==> config.mk <==
export PLATFORM = ihp-sg13g2
export DESIGN_NAME = ball_motion_2d
export DESIGN_NICKNAME = d
export VERILOG_FILES = /design/src/rtl/ball_pkg.sv /design/src/rtl/ball_axis.sv /design/src/rtl/ball_motion_2d.sv
export SDC_FILE = /design/constraint.sdc
export NUM_CORES = 1
export LEC_CHECK = 0
export BUFFER_PORTS_ARGS = -buffer_cell sg13g2_buf_2
export CELL_PAD_IN_SITES_DETAIL_PLACEMENT = 2
export CELL_PAD_IN_SITES_GLOBAL_PLACEMENT = 2
export CORE_MARGIN = 22
export CORE_UTILIZATION = 38
export CTS_CLUSTER_DIAMETER = 60
export DETAILED_ROUTE_END_ITERATION = 6
export PLACE_DENSITY_LB_ADDON = 0.1
export SLEW_MARGIN = 10
export SYNTH_ARGS = -nofsm -noshare
export SYNTH_HDL_FRONTEND = slang
export SYNTH_SLANG_ARGS = --single-unit
export TNS_END_PERCENT = 100
==> constraint.sdc <==
create_clock -name pclk -period 4.49 [get_ports pclk]
set_clock_uncertainty 0.1 [all_clocks]
set_input_delay 0.898 -clock pclk [delete_from_list [all_inputs] [get_ports pclk]]
set_output_delay 0.898 -clock pclk [all_outputs]
set_load 0.1 [all_outputs]
==> src/rtl/ball_pkg.sv <==
// ============================================================================
// Module      : ball_pkg
// Description : Shared widths, FSM state type and geometry helper for the
//               ball motion generator.
// Revision    : 1.0 - initial release
// ============================================================================
`default_nettype none

package ball_pkg;

    localparam int POS_W    = 12;
    localparam int STEP_W   = 4;
    localparam int STEP_MAX = 15;

    typedef enum logic [1:0] {
        IDLE  = 2'd0,
        MOVE  = 2'd1,
        PAUSE = 2'd2
    } state_t;

    // Largest legal top-left coordinate so the ball stays fully inside the field.
    function automatic int max_pos(input int res, input int size);
        return res - size;
    endfunction

endpackage

`default_nettype wire

==> src/rtl/ball_axis.sv <==
// ============================================================================
// Module      : ball_axis
// Description : One axis of ball motion: position, direction, latched step,
//               clamp-and-reflect at both edges with one-cycle hit pulses.
//               Optional BALL_SPEEDUP_EN adds +1 step (saturating) per hit.
// Revision    : 1.0 - initial release
// ============================================================================
`default_nettype none

module ball_axis
    import ball_pkg::*;
#(
    parameter int RES       = 1024,
    parameter int BALL_SIZE = 16,
    parameter int START     = 504
) (
    input  logic              clk,
    input  logic              rst,
    input  logic              i_move,
    input  logic              i_load,
    input  logic              i_recentre,
    input  logic [STEP_W-1:0] i_step,
    input  logic              i_dir,
    output logic [POS_W-1:0]  o_pos,
    output logic              o_lo_hit,
    output logic              o_hi_hit
);

    localparam logic [POS_W:0]   c_MAX   = (POS_W+1)'(max_pos(RES, BALL_SIZE));
    localparam logic [POS_W-1:0] c_START = POS_W'(START);

    logic [POS_W-1:0]  r_pos;
    logic              r_dir;
    logic [STEP_W-1:0] r_step;
    logic              r_lo_hit;
    logic              r_hi_hit;

    logic [POS_W:0] w_pos_ext;
    logic [POS_W:0] w_step_ext;
    logic [POS_W:0] w_nxt_up;

    assign w_pos_ext  = {1'b0, r_pos};
    assign w_step_ext = {{(POS_W-STEP_W+1){1'b0}}, r_step};
    assign w_nxt_up   = w_pos_ext + w_step_ext;

`ifdef BALL_SPEEDUP_EN
    logic [STEP_W-1:0] w_step_inc;
    assign w_step_inc = (r_step == STEP_W'(STEP_MAX)) ? r_step : r_step + 1'b1;
`endif

    always_ff @(posedge clk) begin
        if (rst) begin
            r_pos    <= c_START;
            r_dir    <= 1'b1;
            r_step   <= '0;
            r_lo_hit <= 1'b0;
            r_hi_hit <= 1'b0;
        end else begin
            r_lo_hit <= 1'b0;
            r_hi_hit <= 1'b0;
            if (i_recentre) begin
                r_pos <= c_START;
            end else if (i_load) begin
                r_step <= i_step;
                r_dir  <= i_dir;
            end else if (i_move && (r_step != '0)) begin
                // A zero step never hits, even when already sitting on an edge.
                if (r_dir) begin
                    if (w_nxt_up >= c_MAX) begin
                        r_pos    <= c_MAX[POS_W-1:0];
                        r_dir    <= 1'b0;
                        r_hi_hit <= 1'b1;
`ifdef BALL_SPEEDUP_EN
                        r_step   <= w_step_inc;
`endif
                    end else begin
                        r_pos <= w_nxt_up[POS_W-1:0];
                    end
                end else begin
                    if (w_pos_ext <= w_step_ext) begin
                        r_pos    <= '0;
                        r_dir    <= 1'b1;
                        r_lo_hit <= 1'b1;
`ifdef BALL_SPEEDUP_EN
                        r_step   <= w_step_inc;
`endif
                    end else begin
                        r_pos <= r_pos - POS_W'(r_step);
                    end
                end
            end
        end
    end

    assign o_pos    = r_pos;
    assign o_lo_hit = r_lo_hit;
    assign o_hi_hit = r_hi_hit;

endmodule

`default_nettype wire

==> src/rtl/ball_motion_2d.sv <==
// ============================================================================
// Module      : ball_motion_2d
// Description : Two-axis bouncing ball generator with serve/stop/pause FSM and
//               programmable tick rate. Optional macro: BALL_SPEEDUP_EN.
// Revision    : 1.0 - initial release
// ============================================================================
`default_nettype none

module ball_motion_2d
    import ball_pkg::*;
#(
    parameter int H_RES     = 1024,
    parameter int V_RES     = 768,
    parameter int BALL_SIZE = 16,
    parameter int TICK_DIV  = 1_000_000,
    parameter int X_START   = 504,
    parameter int Y_START   = 376
) (
    input  logic              pclk,
    input  logic              reset,
    input  logic              serve,
    input  logic              stop,
    input  logic              pause,
    input  logic [STEP_W-1:0] step_x,
    input  logic [STEP_W-1:0] step_y,
    input  logic              dir_x,
    input  logic              dir_y,
    output logic [POS_W-1:0]  x_pos,
    output logic [POS_W-1:0]  y_pos,
    output logic              moving,
    output logic              hit_left,
    output logic              hit_right,
    output logic              hit_top,
    output logic              hit_bottom
);

    localparam int                c_CNT_W  = $clog2(TICK_DIV);
    localparam logic [c_CNT_W-1:0] c_RELOAD = c_CNT_W'(TICK_DIV - 1);

    state_t             r_state;
    logic [c_CNT_W-1:0] r_cnt;
    logic               r_moving;

    logic w_rst;
    logic w_move;
    logic w_load;

    assign w_rst  = ~reset;
    assign w_move = reset && !stop && (r_state == MOVE) && !pause && (r_cnt == '0);
    assign w_load = reset && !stop && (r_state == IDLE) && serve;

    always_ff @(posedge pclk) begin
        if (!reset) begin
            r_state  <= IDLE;
            r_cnt    <= c_RELOAD;
            r_moving <= 1'b0;
        end else if (stop) begin
            r_state  <= IDLE;
            r_cnt    <= c_RELOAD;
            r_moving <= 1'b0;
        end else begin
            case (r_state)
                IDLE: begin
                    if (serve) begin
                        r_state  <= MOVE;
                        r_cnt    <= c_RELOAD;
                        r_moving <= 1'b1;
                    end
                end
                MOVE: begin
                    // Pausing freezes the residual count so the tick phase resumes intact.
                    if (pause) begin
                        r_state  <= PAUSE;
                        r_moving <= 1'b0;
                    end else if (r_cnt == '0) begin
                        r_cnt <= c_RELOAD;
                    end else begin
                        r_cnt <= r_cnt - 1'b1;
                    end
                end
                PAUSE: begin
                    if (!pause) begin
                        r_state  <= MOVE;
                        r_moving <= 1'b1;
                    end
                end
                default: begin
                    r_state  <= IDLE;
                    r_cnt    <= c_RELOAD;
                    r_moving <= 1'b0;
                end
            endcase
        end
    end

    assign moving = r_moving;

    ball_axis #(
        .RES       (H_RES),
        .BALL_SIZE (BALL_SIZE),
        .START     (X_START)
    ) u_axis_x (
        .clk        (pclk),
        .rst        (w_rst),
        .i_move     (w_move),
        .i_load     (w_load),
        .i_recentre (stop),
        .i_step     (step_x),
        .i_dir      (dir_x),
        .o_pos      (x_pos),
        .o_lo_hit   (hit_left),
        .o_hi_hit   (hit_right)
    );

    ball_axis #(
        .RES       (V_RES),
        .BALL_SIZE (BALL_SIZE),
        .START     (Y_START)
    ) u_axis_y (
        .clk        (pclk),
        .rst        (w_rst),
        .i_move     (w_move),
        .i_load     (w_load),
        .i_recentre (stop),
        .i_step     (step_y),
        .i_dir      (dir_y),
        .o_pos      (y_pos),
        .o_lo_hit   (hit_top),
        .o_hi_hit   (hit_bottom)
    );

endmodule

`default_nettype wire

==> ihp-sg13g2_excerpts/config.mk <==
# Excerpt of ihp-sg13g2/config.mk
# The design's config.mk overrides what is set with ?=.
export DONT_USE_CELLS += \
sg13g2_lgcp_1 \
sg13g2_sighold \
sg13g2_slgcp_1 \
sg13g2_dfrbp_2
export IO_PLACER_V ?= Metal2
export IO_PLACER_H ?= Metal3
export MIN_ROUTING_LAYER    ?= Metal2
export MAX_ROUTING_LAYER    ?= Metal5
==> ihp-sg13g2_excerpts/tech.lef <==
# Excerpt of ihp-sg13g2/lef/sg13g2_tech.lef
LAYER Metal2
  TYPE ROUTING ;
  DIRECTION VERTICAL ;
  PITCH 0.48 ;
  WIDTH 0.20 ;
END Metal2
LAYER Metal3
  TYPE ROUTING ;
  DIRECTION HORIZONTAL ;
  PITCH 0.42 ;
  WIDTH 0.20 ;
END Metal3
LAYER Metal4
  TYPE ROUTING ;
  DIRECTION VERTICAL ;
  PITCH 0.48 ;
  WIDTH 0.20 ;
END Metal4
LAYER Metal5
  TYPE ROUTING ;
  DIRECTION HORIZONTAL ;
  PITCH 0.42 ;
  WIDTH 0.20 ;
END Metal5
# Excerpt of ihp-sg13g2/lef/sg13g2_stdcell.lef
SITE CoreSite
  CLASS CORE ;
  SIZE 0.48 BY 3.78 ;
END CoreSite
==> ihp-sg13g2_excerpts/setRC.tcl <==
# Excerpt of ihp-sg13g2/setRC.tcl
# Resistance in kohm and capacitance in pF, per um of wire. Final timing uses extracted values instead.
set_layer_rc -layer Metal2 -resistance 2.53519E-03 -capacitance 1.69121E-04
set_layer_rc -layer Metal3 -resistance 1.54329E-03 -capacitance 1.82832E-04
set_layer_rc -layer Metal4 -resistance 6.31424E-04 -capacitance 1.66454E-04
set_layer_rc -layer Metal5 -resistance 6.84051E-04 -capacitance 8.57431E-05
set_wire_rc -signal -resistance 2.07259E-03 -capacitance 1.73072E-04
set_wire_rc -clock -resistance 2.48603E-03 -capacitance 1.44812E-04
==> ihp-sg13g2_excerpts/cells.lib <==
/* Parts of the Liberty data used for synthesis and timing (excerpt, values as in the source). It
   holds, for a selection of cell families, the type with the most total area after synthesis of run
   1. Some cells of the worst setup path after layout of run 1 are included. Some of that path's
   arcs have their delay table, with only the index points near the path's slews and loads. Of an
   arc's conditions, only those that set its delay on the path are kept. The other tables are
   samples, cut to their first index points. Other cells, attributes and tables are omitted. */
/* ihp-sg13g2/lib/sg13g2_stdcell_typ_1p20V_25C.lib */
library (sg13g2_stdcell_typ_1p20V_25C) {
  delay_model : table_lookup;
  capacitive_load_unit (1,pf);
  leakage_power_unit : "1pW";
  time_unit : "1ns";
  voltage_unit : "1V";
  input_threshold_pct_fall : 50;
  input_threshold_pct_rise : 50;
  nom_temperature : 25;
  nom_voltage : 1.2;
  output_threshold_pct_fall : 50;
  output_threshold_pct_rise : 50;
  slew_lower_threshold_pct_fall : 20;
  slew_lower_threshold_pct_rise : 20;
  slew_upper_threshold_pct_fall : 80;
  slew_upper_threshold_pct_rise : 80;
  operating_conditions (sg13g2_stdcell_typ_1p20V_25C) {
    process : 1;
    temperature : 25;
    voltage : 1.2;
  }
  power_lut_template (POWER_7x7ds1) {
    variable_1 : input_transition_time;
    variable_2 : total_output_net_capacitance;
  }
  lu_table_template (TIMING_DELAY_7x7ds1) {
    variable_1 : input_net_transition;
    variable_2 : total_output_net_capacitance;
  }
  power_lut_template (passive_POWER_7x1ds1) {
    variable_1 : input_transition_time;
  }
  cell (sg13g2_a21o_1) {
    area : 12.7008;
    pin (X) {
      direction : "output";
      function : "((A1*A2)+B1)";
      timing () {
        related_pin : "A1";
        timing_sense : positive_unate;
        timing_type : combinational;
        when : "!B1";
        cell_rise (TIMING_DELAY_7x7ds1) {
          index_1 ("0.174, 0.3294");
          index_2 ("0.001, 0.0234");
          values ( \
            "0.142067, 0.214006", \
            "0.179515, 0.252822" \
          );
        }
      }
      timing () {
        related_pin : "B1";
        timing_sense : positive_unate;
        timing_type : combinational;
        when : "(A1 * !A2)";
        cell_rise (TIMING_DELAY_7x7ds1) {
          index_1 ("0.0186, 0.0966");
          index_2 ("0.001, 0.0234");
          values ( \
            "0.0528939, 0.119182", \
            "0.0869486, 0.154797" \
          );
        }
      }
    }
    pin (A1) {
      direction : "input";
      capacitance : 0.00271758;
      rise_capacitance : 0.00270998;
      fall_capacitance : 0.00272519;
    }
    pin (A2) {
      direction : "input";
      capacitance : 0.00280734;
      rise_capacitance : 0.00285139;
      fall_capacitance : 0.00276328;
    }
    pin (B1) {
      direction : "input";
      capacitance : 0.00263163;
      rise_capacitance : 0.00269596;
      fall_capacitance : 0.00256731;
    }
  }
  cell (sg13g2_a21oi_1) {
    area : 9.072;
    cell_leakage_power : 114.477;
    pin (Y) {
      direction : "output";
      function : "!((A1*A2)+B1)";
      internal_power () {
        related_pin : "B1";
        rise_power (POWER_7x7ds1) {
          index_1 ("0.0186, 0.0966, 0.174");
          index_2 ("0.001, 0.0234, 0.039");
          values ( \
            "0.00220478, 0.00264468, 0.0026041", \
            "0.00214634, 0.00240001, 0.00244723", \
            "0.00229774, 0.00232475, 0.00238325" \
          );
        }
      }
    }
    pin (A1) {
      direction : "input";
      capacitance : 0.00301392;
      rise_capacitance : 0.00298592;
      fall_capacitance : 0.00304192;
    }
    pin (A2) {
      direction : "input";
      capacitance : 0.00304949;
      rise_capacitance : 0.00309582;
      fall_capacitance : 0.00300316;
    }
    pin (B1) {
      direction : "input";
      capacitance : 0.00287829;
      rise_capacitance : 0.0029488;
      fall_capacitance : 0.00280779;
    }
  }
  cell (sg13g2_buf_2) {
    area : 9.072;
    pin (X) {
      direction : "output";
      function : "A";
      timing () {
        related_pin : "A";
        timing_sense : positive_unate;
        timing_type : combinational;
        cell_rise (TIMING_DELAY_7x7ds1) {
          index_1 ("0.0186, 0.0966, 0.174");
          index_2 ("0.001, 0.0468");
          values ( \
            "0.0560683, 0.126202", \
            "0.0935084, 0.164723", \
            "0.117733, 0.190429" \
          );
        }
      }
    }
    pin (A) {
      direction : "input";
      capacitance : 0.00261926;
      rise_capacitance : 0.002663;
      fall_capacitance : 0.00257552;
    }
  }
  cell (sg13g2_dfrbpq_1) {
    area : 48.9888;
    cell_leakage_power : 510.516;
    pin (Q) {
      direction : "output";
      function : "IQ";
    }
    pin (CLK) {
      direction : "input";
      capacitance : 0.00276968;
      rise_capacitance : 0.00296935;
      fall_capacitance : 0.00253673;
      internal_power () {
        rise_power (passive_POWER_7x1ds1) {
          index_1 ("0.0186, 0.0966");
          values ( \
            "0.0110468, 0.0106605" \
          );
        }
      }
    }
    pin (D) {
      direction : "input";
      capacitance : 0.00141962;
      rise_capacitance : 0.00140953;
      fall_capacitance : 0.00142972;
    }
    pin (RESET_B) {
      direction : "input";
      capacitance : 0.00508666;
      rise_capacitance : 0.00509659;
      fall_capacitance : 0.00507838;
    }
    ff (IQ,IQN) {
      clear : "RESET_B'";
      clocked_on : "CLK";
      next_state : "D";
    }
  }
  cell (sg13g2_nand2b_1) {
    area : 9.072;
    pin (Y) {
      direction : "output";
      function : "!(!A_N*B)";
      timing () {
        related_pin : "B";
        timing_sense : negative_unate;
        timing_type : combinational;
        cell_fall (TIMING_DELAY_7x7ds1) {
          index_1 ("0.0186, 0.0966");
          index_2 ("0.001, 0.0234, 0.039");
          values ( \
            "0.0378554, 0.132506, 0.196462", \
            "0.0611691, 0.167966, 0.232847" \
          );
        }
      }
    }
    pin (A_N) {
      direction : "input";
      capacitance : 0.00224218;
      rise_capacitance : 0.0022721;
      fall_capacitance : 0.00221226;
    }
    pin (B) {
      direction : "input";
      capacitance : 0.00302537;
      rise_capacitance : 0.00314371;
      fall_capacitance : 0.00290704;
    }
  }
  cell (sg13g2_nor2_1) {
    area : 7.2576;
    cell_leakage_power : 82.9235;
    pin (Y) {
      direction : "output";
      function : "!(A+B)";
    }
    pin (A) {
      direction : "input";
      capacitance : 0.00304068;
      rise_capacitance : 0.00301218;
      fall_capacitance : 0.00306918;
    }
    pin (B) {
      direction : "input";
      capacitance : 0.00291906;
      rise_capacitance : 0.00299277;
      fall_capacitance : 0.00284534;
    }
  }
  cell (sg13g2_nor3_1) {
    area : 9.072;
    pin (Y) {
      direction : "output";
      function : "!(A+B+C)";
      timing () {
        related_pin : "B";
        timing_sense : negative_unate;
        timing_type : combinational;
        cell_rise (TIMING_DELAY_7x7ds1) {
          index_1 ("0.0966, 0.174, 0.3294");
          index_2 ("0.001, 0.0234");
          values ( \
            "0.0964829, 0.298894", \
            "0.112423, 0.325133", \
            "0.133441, 0.375226" \
          );
        }
      }
    }
    pin (A) {
      direction : "input";
      capacitance : 0.00301098;
      rise_capacitance : 0.00297013;
      fall_capacitance : 0.00305182;
    }
    pin (B) {
      direction : "input";
      capacitance : 0.00302226;
      rise_capacitance : 0.00301265;
      fall_capacitance : 0.00303188;
    }
    pin (C) {
      direction : "input";
      capacitance : 0.00289876;
      rise_capacitance : 0.00297618;
      fall_capacitance : 0.00282134;
    }
  }
  cell (sg13g2_o21ai_1) {
    area : 9.072;
    cell_leakage_power : 126.64;
    pin (Y) {
      direction : "output";
      function : "!((A1+A2)*B1)";
      timing () {
        related_pin : "B1";
        timing_sense : negative_unate;
        timing_type : combinational;
        when : "(!A1 * A2)";
        cell_fall (TIMING_DELAY_7x7ds1) {
          index_1 ("0.0966, 0.174, 0.3294, 0.6408");
          index_2 ("0.001, 0.0234");
          values ( \
            "0.0513187, 0.164905", \
            "0.0623565, 0.198658", \
            "0.0764785, 0.250706", \
            "0.0946925, 0.325776" \
          );
        }
      }
    }
    pin (A1) {
      direction : "input";
      capacitance : 0.00337155;
      rise_capacitance : 0.00346418;
      fall_capacitance : 0.00327892;
    }
    pin (A2) {
      direction : "input";
      capacitance : 0.0033406;
      rise_capacitance : 0.00352754;
      fall_capacitance : 0.00315366;
    }
    pin (B1) {
      direction : "input";
      capacitance : 0.00320963;
      rise_capacitance : 0.00329962;
      fall_capacitance : 0.00311964;
    }
  }
  cell (sg13g2_or4_1) {
    area : 14.5152;
    pin (X) {
      direction : "output";
      function : "(A+B+C+D)";
      timing () {
        related_pin : "B";
        timing_sense : positive_unate;
        timing_type : combinational;
        cell_fall (TIMING_DELAY_7x7ds1) {
          index_1 ("0.0966, 0.174, 0.3294");
          index_2 ("0.001, 0.0234");
          values ( \
            "0.207851, 0.294941", \
            "0.227657, 0.315357", \
            "0.258387, 0.349032" \
          );
        }
      }
    }
    pin (A) {
      direction : "input";
      capacitance : 0.00258785;
      rise_capacitance : 0.00260102;
      fall_capacitance : 0.00257468;
    }
    pin (B) {
      direction : "input";
      capacitance : 0.00249715;
      rise_capacitance : 0.00253225;
      fall_capacitance : 0.00246206;
    }
    pin (C) {
      direction : "input";
      capacitance : 0.00246439;
      rise_capacitance : 0.00251537;
      fall_capacitance : 0.00241342;
    }
    pin (D) {
      direction : "input";
      capacitance : 0.00238229;
      rise_capacitance : 0.00248657;
      fall_capacitance : 0.00227801;
    }
  }
}
# After elaboration in Yosys (flattened, before gate mapping)
# Cells that the tools add are included.
op_classes:
  n_addsub: 5
  magnitude_cmp: 4
  n_eq_ne: 6
  mux: 30
  bitwise: 8
  n_reduce_logical: 28
op_table:
  columns: ["operator", "n"]
  rows:
  - ["2-to-1 mux 12 bit", 6]
  - ["2-to-1 mux 20 bit", 3]
  - ["case mux 20 bit (3 select lines)", 1]
  - ["adder 12 x 4 -> 13 bit", 2]
  - ["greater-or-equal comparator 13 x 10 -> 1 bit (second input constant)", 2]
  - ["less-or-equal comparator 12 x 4 -> 1 bit", 2]
  - ["subtractor 12 x 4 -> 12 bit", 2]
  - ["zero test 20 bit", 1]
  - ["OR reduction 5 bit", 4]
  - ["subtractor 20 x 1 -> 20 bit (second input constant)", 1]
  - ["2-to-1 mux 1 bit", 15]
  - ["AND reduction 2 bit", 5]
  - ["logical AND 1 bit", 8]
  - ["!= test 2 bit (second input constant)", 4]
  - ["inverter 1 bit", 8]
  - ["nonzero test 4 bit", 2]
  - ["2-to-1 mux 2 bit", 3]
  - ["case mux 2 bit (3 select lines)", 1]
  - ["AND reduction 3 bit", 2]
  - ["nonzero test 2 bit", 2]
  - ["case mux 1 bit (3 select lines)", 1]
  - ["== test 2 x 1 -> 1 bit (second input constant)", 1]
  - ["== test 2 bit (second input constant)", 1]
  - ["zero test 1 bit", 2]
  - ["other kinds (2)", 2]
word_totals:
  ff_bits: 61
  in_bits: 15
  output_inout_bits: 29
  word_cells: 94

# Depth between registers and ports, before layout
# Gate-level depths: netlist of run 1.
depth:
  word_depth: 8
  depth_mapped: 9
  depth_no_buf: 7

# Cells and area by module
# From an unflattened synthesis of run 1, not the netlist that was laid out.
unflattened:
  cells_unflattened: 601
  area_unflattened_um2: 8218.9
by_module_without_submodules:
  columns: ["module", "n_inst", "cells_each", "area_per_inst_um2", "seq_area_each_um2"]
  rows:
  - ["ball_axis (u_axis_x)", 1, 237, 3010.0, 930.8]
  - ["ball_axis (u_axis_y)", 1, 230, 2980.9, 930.8]
  - ["ball_motion_2d", 1, 134, 2228.0, 1077.8]

# Worst setup path after synthesis of run 1
# No wires, ideal clock.
synth_path:
  kind: "input to register"
  from: "input stop"
  to: "register u_axis_y.r_pos[4] (netlist: u_axis_y.o_pos[4])"
  setup_ns: 0.124
  arrival_time_ns: 1.868
  required_time_ns: 4.266
  path_slack_ns: 2.398
  cell_stages: 7
  n_path_buf: 2
  cell_sequence: "nand2b_1 > buf_4 > or4_1 > nor3_1 > buf_1 > a21oi_1 > or4_1"
synth_between:
  elab_chain_cells: 7
  elab_cells_between_ends: 11
  classes_between: "1 x bitwise; 10 x reduce/logical"
synth_lines:
  columns: ["element", "line", "source"]
  rows:
  - ["start, declared", "ball_motion_2d.sv:22", "input logic stop,"]
  - ["zero test 1 bit", "ball_motion_2d.sv:49, ball_motion_2d.sv:50", null]
  - ["logical AND 1 bit", "ball_motion_2d.sv:49, ball_motion_2d.sv:50", null]
  - ["logical AND 1 bit (3 in a row)", "ball_motion_2d.sv:49", "assign w_move = reset && !stop && (r_state == MOVE) && !pause && (r_cnt == '0);"]
  - ["logical AND 1 bit", "ball_axis.sv:66", "end else if (i_move && (r_step != '0)) begin"]
  - ["AND reduction 2 bit (no line)", null, null]
  - ["end signal, assigned", "ball_axis.sv:62", "r_pos <= c_START;"]
  - ["end signal, assigned", "ball_axis.sv:70", "r_pos <= c_MAX[POS_W-1:0];"]
  - ["end signal, assigned", "ball_axis.sv:77", "r_pos <= w_nxt_up[POS_W-1:0];"]
  - ["end, declared", "ball_axis.sv:32", "logic [POS_W-1:0] r_pos;"]
# Parallel ways exist; a longest one is shown, timed or not.
# A chain may end at the register's enable or synchronous reset.

# Worst setup path after layout of run 1
layout_path:
  from: "input reset"
  to: "register u_axis_y.r_pos[6] (netlist: u_axis_y.o_pos[6])"
layout_between:
  elab_chain_cells: 6
  elab_cells_between_ends: 11
  classes_between: "2 x bitwise; 9 x reduce/logical"
layout_lines:
  columns: ["element", "line", "source"]
  rows:
  - ["start, declared", "ball_motion_2d.sv:20", "input logic reset,"]
  - ["logical AND 1 bit", "ball_motion_2d.sv:49, ball_motion_2d.sv:50", null]
  - ["logical AND 1 bit (3 in a row)", "ball_motion_2d.sv:49", null]
  - ["logical AND 1 bit", "ball_axis.sv:66", null]
  - ["AND reduction 2 bit (no line)", null, null]
# Parallel ways exist; a longest one is shown, timed or not.

# Cells and area after synthesis of run 1, for the excerpt's cell types
synth_cell_usage:
  columns: ["cell", "n", "area_um2"]
  rows:
  - ["dfrbpq_1", 60, 2939.3]
  - ["a21oi_1", 45, 408.2]
  - ["o21ai_1", 39, 353.8]
  - ["nor2_1", 48, 348.4]
  - ["a21o_1", 15, 190.5]
  - ["nor3_1", 21, 190.5]
  - ["nand2b_1", 18, 163.3]
  - ["buf_2", 17, 154.2]
  - ["or4_1", 8, 116.1]
  - ["types not in the excerpt (28)", 292, 3214.9]
  - ["all cells", 563, 8079.3]

# Slew, load and delay along the final worst setup path of run 1
# Loads are pin plus wire capacitance. Wire resistance can move a delay away from a plain table lookup.
layout_launch:
  kind: "input to register"
  input_arrival_ns: 0.8980
layout_arcs:
  columns: ["cell", "arc", "edge_in_out", "wire_delay_in_ns", "input_slew_ns", "load_cap_pF", "arc_delay_ns", "t_out_ns"]
  rows:
  - ["buf_2", "A->X", "rise->rise", 0.0000, 0.0001, 0.0290, 0.0897, 0.9877]
  - ["nand2b_1", "B->Y", "rise->fall", 0.0003, 0.0678, 0.0303, 0.1831, 1.1710]
  - ["or4_1", "B->X", "fall->fall", 0.0007, 0.1820, 0.0191, 0.3001, 1.4718]
  - ["nor3_1", "B->Y", "fall->rise", 0.0003, 0.0972, 0.0212, 0.2789, 1.7510]
  - ["o21ai_1", "B1->Y", "rise->fall", 0.0003, 0.3040, 0.0231, 0.2398, 1.9911]
  - ["a221oi_1", "C1->Y", "fall->rise", 0.0007, 0.1922, 0.0092, 0.1808, 2.1725]
  - ["a21o_1", "A1->X", "rise->rise", 0.0001, 0.1811, 0.0043, 0.1544, 2.3270]
  - ["a21o_1", "B1->X", "rise->rise", 0.0000, 0.0366, 0.0022, 0.0644, 2.3914]
layout_path_end:
  arrival_time_ns: 2.3915
  required_time_ns: 4.5648
  path_slack_ns: 2.1733

==> summary.md, run 1 <==
| Metric | Value |
|---|---|
| Post-CTS Setup Bufs | 0 |
| Clk slew on worst S/H paths | 30 ps |
| Max-fanout violation count | 1 |
| Failing checks | max-fanout violations |
| CP Cell Sequence | buf_2, nand2b_1, or4_1, nor3_1, o21ai_1, a221oi_1, a21o_1, a21o_1 |
| Worst R2R Setup Slack | 2470 ps |
| Compound-Gate Fraction of Synth Area | 0.1650 |
| Max VDD drop | 3.082 mV |
| Cell variety after synth | 37 |
| Setup TNS | 0 ps |
| Crit path max-delay cell type | or4_1 |
| RD Place Congestion | 0.4887 |
| Vias per inst | 6.262 |
| DRT Pass-1 Iters | 4 |
| Syn-to-layout area delta | 14.46% |
| Final ANT Viol Nets | 0 |
| First-pass GRT wire length | 30870 µm |
| Unrepaired setup endpoints after global routing | no |
| Lkg Pwr | 750.7 nW |
| CTS sink count | 60 |
| Worst hold path class | reg -> reg |
| Synth area leader | dfrbpq_1 |
| Synthesis Warnings | 1 |
| DR iter-0 viols | 169 |
| # nets final | 674 |
| Outcome | finished, violations left |
| Max_slew headroom | 0.7948 |
| Initial antenna violation count | 0 |
| GRT overflow | 0 |
| Final Critical Period | 2317 ps |
| Die W | 189.8 µm |
| Yosys top cell area share | 0.3638 |
| Fraction of layout cells with a size suffix above 1 | 0.1195 |
| Min Hold Slack | 199.6 ps |
| Final WL | 19550 µm |
| Taps Inserted | 0 |
| Post-synth top flop | dfrbpq_1 |
| CP peak stage delay | 300 ps |
| Max Fclk | 431.7 MHz |
| H-tree levels | 4 |
| Main combinational cell family by area after synthesis | simple AND/OR/NAND/NOR gates |
| Global Route Usage Sum | 0.07468 |
| Largest net degree at the start of global routing | 17 |
| Startpoint Class | input pin |
| Post-Place Cells | 640 |
| Kind of end point of the critical path | flop |
| Gate Count Post-Synth | 563 |
| Antenna fix cells | 0 |
| Pwr dens | 163.7 nW/µm² |
| Die Area | 36030 µm² |
| Synth top area cells | dfrbpq_1 36%, a21oi_1 5.1%, o21ai_1 4.4% |
| Final max-slew violation count | 0 |
| Yosys reg bits | 60 |
| CTS tree | done |
| Top cell family by delay on the critical path | simple AND/OR/NAND/NOR gates |
| Crit path top cell by count | a21o_1 |
| Most frequent cells in the layout | 60 x dfrbpq_1, 60 x tiehi, 48 x nor2_1, 46 x nand2_1, 45 x a21oi_1 |
| Mux contribution to synthesized area | 0.01572 |
| Xor and xnor area share after synthesis | 0.04671 |
| Core Box Area | 20890 µm² |
| Clock tree buffer depth | 2 |
| Clock root cell | buf_8 |
| Sequential area share after synthesis | 0.3638 |
| Vias | 4139 |
| DP HPWL | 14910 µm |
| Tcrit/Tclk final | 0.5160 |
| Final hold vios | 0 |
| Clock latency on the worst-skew pair | 290 ps |
| Arrival time worst endpoint | 2390 ps |
| Routed length per instance | 29.58 µm |
| Non-Filler Instances | 661 |
| Post-synthesis simple-gate area fraction | 0.3189 |
| Residual DRC | 0 |
| TritonCTS Buffers | 17 |
| Synthesized area | 8080 µm² |
| Syn Area/Cell | 14.35 µm² |
| CTS resizes | 0 |
| CTS Hold Buffers Added | 0 |
| Die span in y | 189.8 µm |
| Critical path type | in -> reg |
| Vias in the first global route | 4440 |
| Max Cap Violations | 0 |
| Critical Path RT | 4560 ps |
| Initial Util | 0.3867 |
| # IOs | 44 |
| Buf+Inv Stages, Crit Path | 1 |
| Slew @ Worst Pin | 514.5 ps |
| Post-place setup slack | 1925 ps |
| Crit Path Max Fanout | 7 |
| Final setup viols | 0 |
| Setup ws final | 2173 ps |
| Row Count | 38 |
| PortBufs | 43 |
## per-stage QoR
step | power (W) | area, µm² | utilization
2_1_floorplan | 0.0007527 | 8508 | -
3_3_place_gp | 0.0007662 | 8477 | 0.4058
3_5_place_dp | 0.0007677 | 8477 | 0.4058
4_1_cts | 0.001530 | 9248 | 0.4427
5_1_grt | 0.001561 | 9248 | 0.4427
6_report | 0.001514 | 9248 | 0.4427
## cell type report
cell class | instances | area [µm²]
sequential | 60 | 2939
multi-input combinational | 430 | 4414
clock inverter | 4 | 21.77
timing repair buffer | 66 | 557.0
tie | 60 | 435.5
fill | 1437 | 11640
inverter | 24 | 130.6
clock buffer | 17 | 749.3
## cell usage after synthesis, types with 13 or more instances
master and instances:
a21o_1 15, a21oi_1 45, a221oi_1 17, and2_1 15, buf_1 14, buf_2 17, dfrbpq_1 60, inv_1 24
nand2_1 46, nand2b_1 18, nand3_1 30, nor2_1 48, nor2b_1 14, nor3_1 21, o21ai_1 39, or3_1 13
xnor2_1 19
## final timing paths
path | startpoint | end | depth (start not counted)
setup / recovery | reset | u_axis_y.o_pos[6]$_SDFFE_PP1P_ | 8
hold / removal | u_axis_y.o_pos[11]$_SDFFE_PP0P_ | u_axis_y.o_pos[11]$_SDFFE_PP0P_ | 2
setup reg to reg | u_axis_y.o_pos[1]$_SDFFE_PP0P_ | u_axis_y.o_pos[7]$_SDFFE_PP0P_ | 9
hold reg to reg | u_axis_y.o_pos[11]$_SDFFE_PP0P_ | u_axis_y.o_pos[11]$_SDFFE_PP0P_ | 2
## sequential cells by signal, indices dropped and copies added (netlist names), 2 cells and up
signal	count
r_cnt	20
u_axis_x.o_pos	12
u_axis_y.o_pos	12
u_axis_y.r_step	4
u_axis_x.r_step	4
r_state	2
## worst reg2reg max path, stage delays in order (launching register included)
cell and delay [ps]:
dfrbpq_1 220, buf_1 190, nand3_1 110, a21o_1 160
a21oi_1 130, a21o_1 240, buf_1 220, a21oi_2 220
a221oi_1 190, or3_1 120
## layer usage
metal / share of wire / track usage / up-vias / wire length [µm]
Metal5: 0 / 0 / - / 0
Metal2: 0.60 / 0.2053 / 1944 / 11680
Metal3: 0.39 / 0.1053 / 39 / 7711
Metal4: 0.0084 / 0 / 0 / 165
Metal1: - / - / 2156 / -
## kinds of logic (layout without fill, tap and decap cells)
family,after synthesis,count (layout)
simple gates,270,270
mux,7,7
compound gates,127,127
xor+xnor,26,26
buf+inv,72,111
flops,60,60
other cells,1,60
## power breakdown
group	switching (W)	internal, W
Combinational	0.0000420	0.0000201
Clock	0.000215	0.000535
Sequential	0.00000402	0.000697
(Power assumes the default switching activity.)
==> run 2: changes to the inputs <==
==> constraint.sdc (replaced) <==
create_clock -name pclk -period 2.2 [get_ports pclk]
set_clock_uncertainty 0.1 [all_clocks]
set_input_delay 0.44 -clock pclk [delete_from_list [all_inputs] [get_ports pclk]]
set_output_delay 0.44 -clock pclk [all_outputs]
set_load 0.1 [all_outputs]
==> run 2 against run 1 <==
The flow still finishes with violations (max-fanout violations). First-iteration DRC count fell by 15%. Core utilization rose by 0.29 points. Clock-buffer cell count did not move. Register-to-register slack got worse by 2000 ps. Sequential power rose by 100%. Die area did not move. Via count rose by 0.70%. Total power rose by 100%. Combinational power rose by 100%. Global-route usage fell by 0.060 points. Critical path type is now reg -> reg.
==> summary.md, run 2 (synthesis gave the netlist of run 1 again) <==
| Metric | Value |
|---|---|
| Outcome | finished, violations left |
| Failing checks | max-fanout violations |
| Initial antenna violation count | 0 (unchanged) |
| Final hold vios | 0 (unchanged) |
| Die Area | 36030 µm² (unchanged) |
| Clock tree buffer depth | 2 (unchanged) |
| Crit Path Max Fanout | 6 (-1) |
| Final Critical Period | 1750 ps |
| Reg with most FFs | r_cnt |
| Tcrit/Tclk final | 0.7956 |
| Startpoint Class | flop |
| GRT overflow | 0 (unchanged) |
| Non-Filler Instances | 669 (+1.2%) |
| Max Fclk | 571.3 MHz |
| RD Place Congestion | 0.4915 (+0.57%) |
| H-tree levels | 4 (unchanged) |
| Final core utilization | 0.4455 (+0.002867) |
| Most frequent cells in the layout | 60 x dfrbpq_1, 60 x tiehi, 48 x nor2_1, 46 x nand2_1, 45 x a21oi_1 |
| Filler Cell Count | 1410 (-1.9%) |
| Max reg flops | 20 (unchanged) |
| Clk slew on worst S/H paths | 30 ps (about the same) |
| Largest net degree at the start of global routing | 17 (unchanged) |
| Initial Util | 0.3867 (unchanged) |
| Final setup viols | 0 (unchanged) |
| Vias in the first global route | 4449 (+0.20%) |
| Pwr dens | 331.6 nW/µm² (+100%) |
| Comb pwr share | 0.041 (about the same) |
| # IOs | 44 (unchanged) |
| Int Pwr | 0.002557 W (+100%) |
| Setup TNS | 0 ps (unchanged) |
| Area of the multi-input gates | 4414 µm² (unchanged) |
| Fraction of layout cells with a size suffix above 1 | 0.1196 (about the same) |
| Setup ws final | 449.8 ps (-1724 ps) |
| Critical Path RT | 2280 ps (-2280 ps) |
| Final max-slew violation count | 0 (unchanged) |
| CTS tree | done |
| Clock root cell | buf_8 |
| Sw power | 0.0005295 W (+100%) |
| Clock latency on the worst-skew pair | 290 ps (about the same) |
| Antenna fix cells | 0 (unchanged) |
| Arrival time worst endpoint | 1830 ps (-560 ps) |
| Max_slew headroom | 0.8196 (+0.02481) |
| Syn-to-layout area delta | 15.20% |
| TritonCTS Buffers | 17 (unchanged) |
| Metal2 Routed Length | 11410 µm (-2.3%) |
| Vias per inst | 6.230 (-0.50%) |
| CTS Hold Buffers Added | 0 (unchanged) |
| DRT Pass-1 Iters | 4 (unchanged) |
| Critical path type | reg -> reg |
| Lkg Pwr | 749.7 nW (-0.14%) |
| Die span in y | 189.8 µm (unchanged) |
| Vias | 4168 (+0.70%) |
| Clock Power Share | 0.495 (about the same) |
| Max Cap Violations | 0 (unchanged) |
| Min Hold Slack | 213.7 ps (+14.16 ps) |
| Max-fanout violation count | 1 (unchanged) |
| Post-CTS Setup Bufs | 0 (unchanged) |
| Top sig layer | Metal4 |
| WL Metal3 | 7741 µm (+0.39%) |
| Metal4 wire length | 255 µm (+55%) |
| Final ANT Viol Nets | 0 (unchanged) |
| CTS resizes | 0 (unchanged) |
| DP HPWL | 15270 µm (+2.3%) |
| Sequential share of power | 0.464 (about the same) |
| Slew @ Worst Pin | 452.3 ps (-62.21 ps) |
| Kind of end point of the critical path | flop |
| Final WL | 19410 µm (-0.74%) |
| CTS sink count | 60 (unchanged) |
| Taps Inserted | 0 (unchanged) |
| Row Count | 38 (unchanged) |
| Sw frac | 0.1715 (-0.0009477) |
| DR iter-0 viols | 144 (-15%) |
| Worst hold path class | reg -> reg |
| Post-Place Cells | 648 (+1.3%) |
| Post-place setup slack | 175.1 ps (-1750 ps) |
| Global Route Usage Sum | 0.07409 (-0.0005981) |
| Residual DRC | 0 (unchanged) |
| Die W | 189.8 µm (unchanged) |
| Unrepaired setup endpoints after global routing | no |
| First-pass GRT wire length | 30810 µm (-0.21%) |
| Max VDD drop | 10.03 mV (+230%) |
| PortBufs | 43 (unchanged) |
| Register area | 2939 µm² (unchanged) |
| Routed length per instance | 29.01 µm (-1.9%) |
| Core Box Area | 20890 µm² (unchanged) |
| # nets final | 682 (+1.2%) |
[run 2: path summary, 6_finish.rpt]
kind / from / to / slack (ps) / cells past startpoint
hold reg to reg: u_axis_y.o_pos[11]$_SDFFE_PP0P_ / u_axis_y.o_pos[11]$_SDFFE_PP0P_ / 210 / 2
hold / removal: u_axis_y.o_pos[11]$_SDFFE_PP0P_ / u_axis_y.o_pos[11]$_SDFFE_PP0P_ / 210 / 2
setup / recovery: r_cnt[12]$_SDFFE_PP0P_ / u_axis_y.o_pos[7]$_SDFFE_PP0P_ / 450 / 7
setup reg to reg: r_cnt[12]$_SDFFE_PP0P_ / u_axis_y.o_pos[7]$_SDFFE_PP0P_ / 450 / 7
[run 2: power by group through the flow]
stage	Sequential, W	Combinational, W	Clock, W
after floorplan	0.00144	0.0000966	0
after CTS	0.00143	0.000125	0.00156
after global routing	0.00143	0.000142	0.00160
final	0.00143	0.000126	0.00153
after detailed placement	0.00144	0.000124	0
after global placement	0.00144	0.000121	0
[run 2: through the flow]
stage,instance area (µm²),total power [W]
after detailed placement,8537,0.001567
final,9308,0.003087
after global routing,9308,0.003170
after floorplan,8508,0.001536
after global placement,8537,0.001564
after CTS,9308,0.003116
[run 2: worst max-delay path, stage by stage (launching register included)]
cell and delay (ps):
dfrbpq_1 210, nor4_2 190, nand3_1 290, nor3_1 250, o21ai_1 190, a21o_1 160, nor3_1 130, or3_1 110
[run 2: per-layer routing]
layer   vias to the layer above  GRT usage
Metal1                     2169          -
Metal2                     1960     0.2035
Metal3                       39     0.1045
Metal4                        0          0
Metal5                        -          0
[run 2: cell type report]
type / instances / area share
clock inverters: 4 / 0.002339
clock buffers: 17 / 0.08051
multi-input cells: 430 / 0.4743
repair buffers: 74 / 0.06628
tie cells: 60 / 0.04678
inverters: 24 / 0.01404
flip-flops and latches: 60 / 0.3158
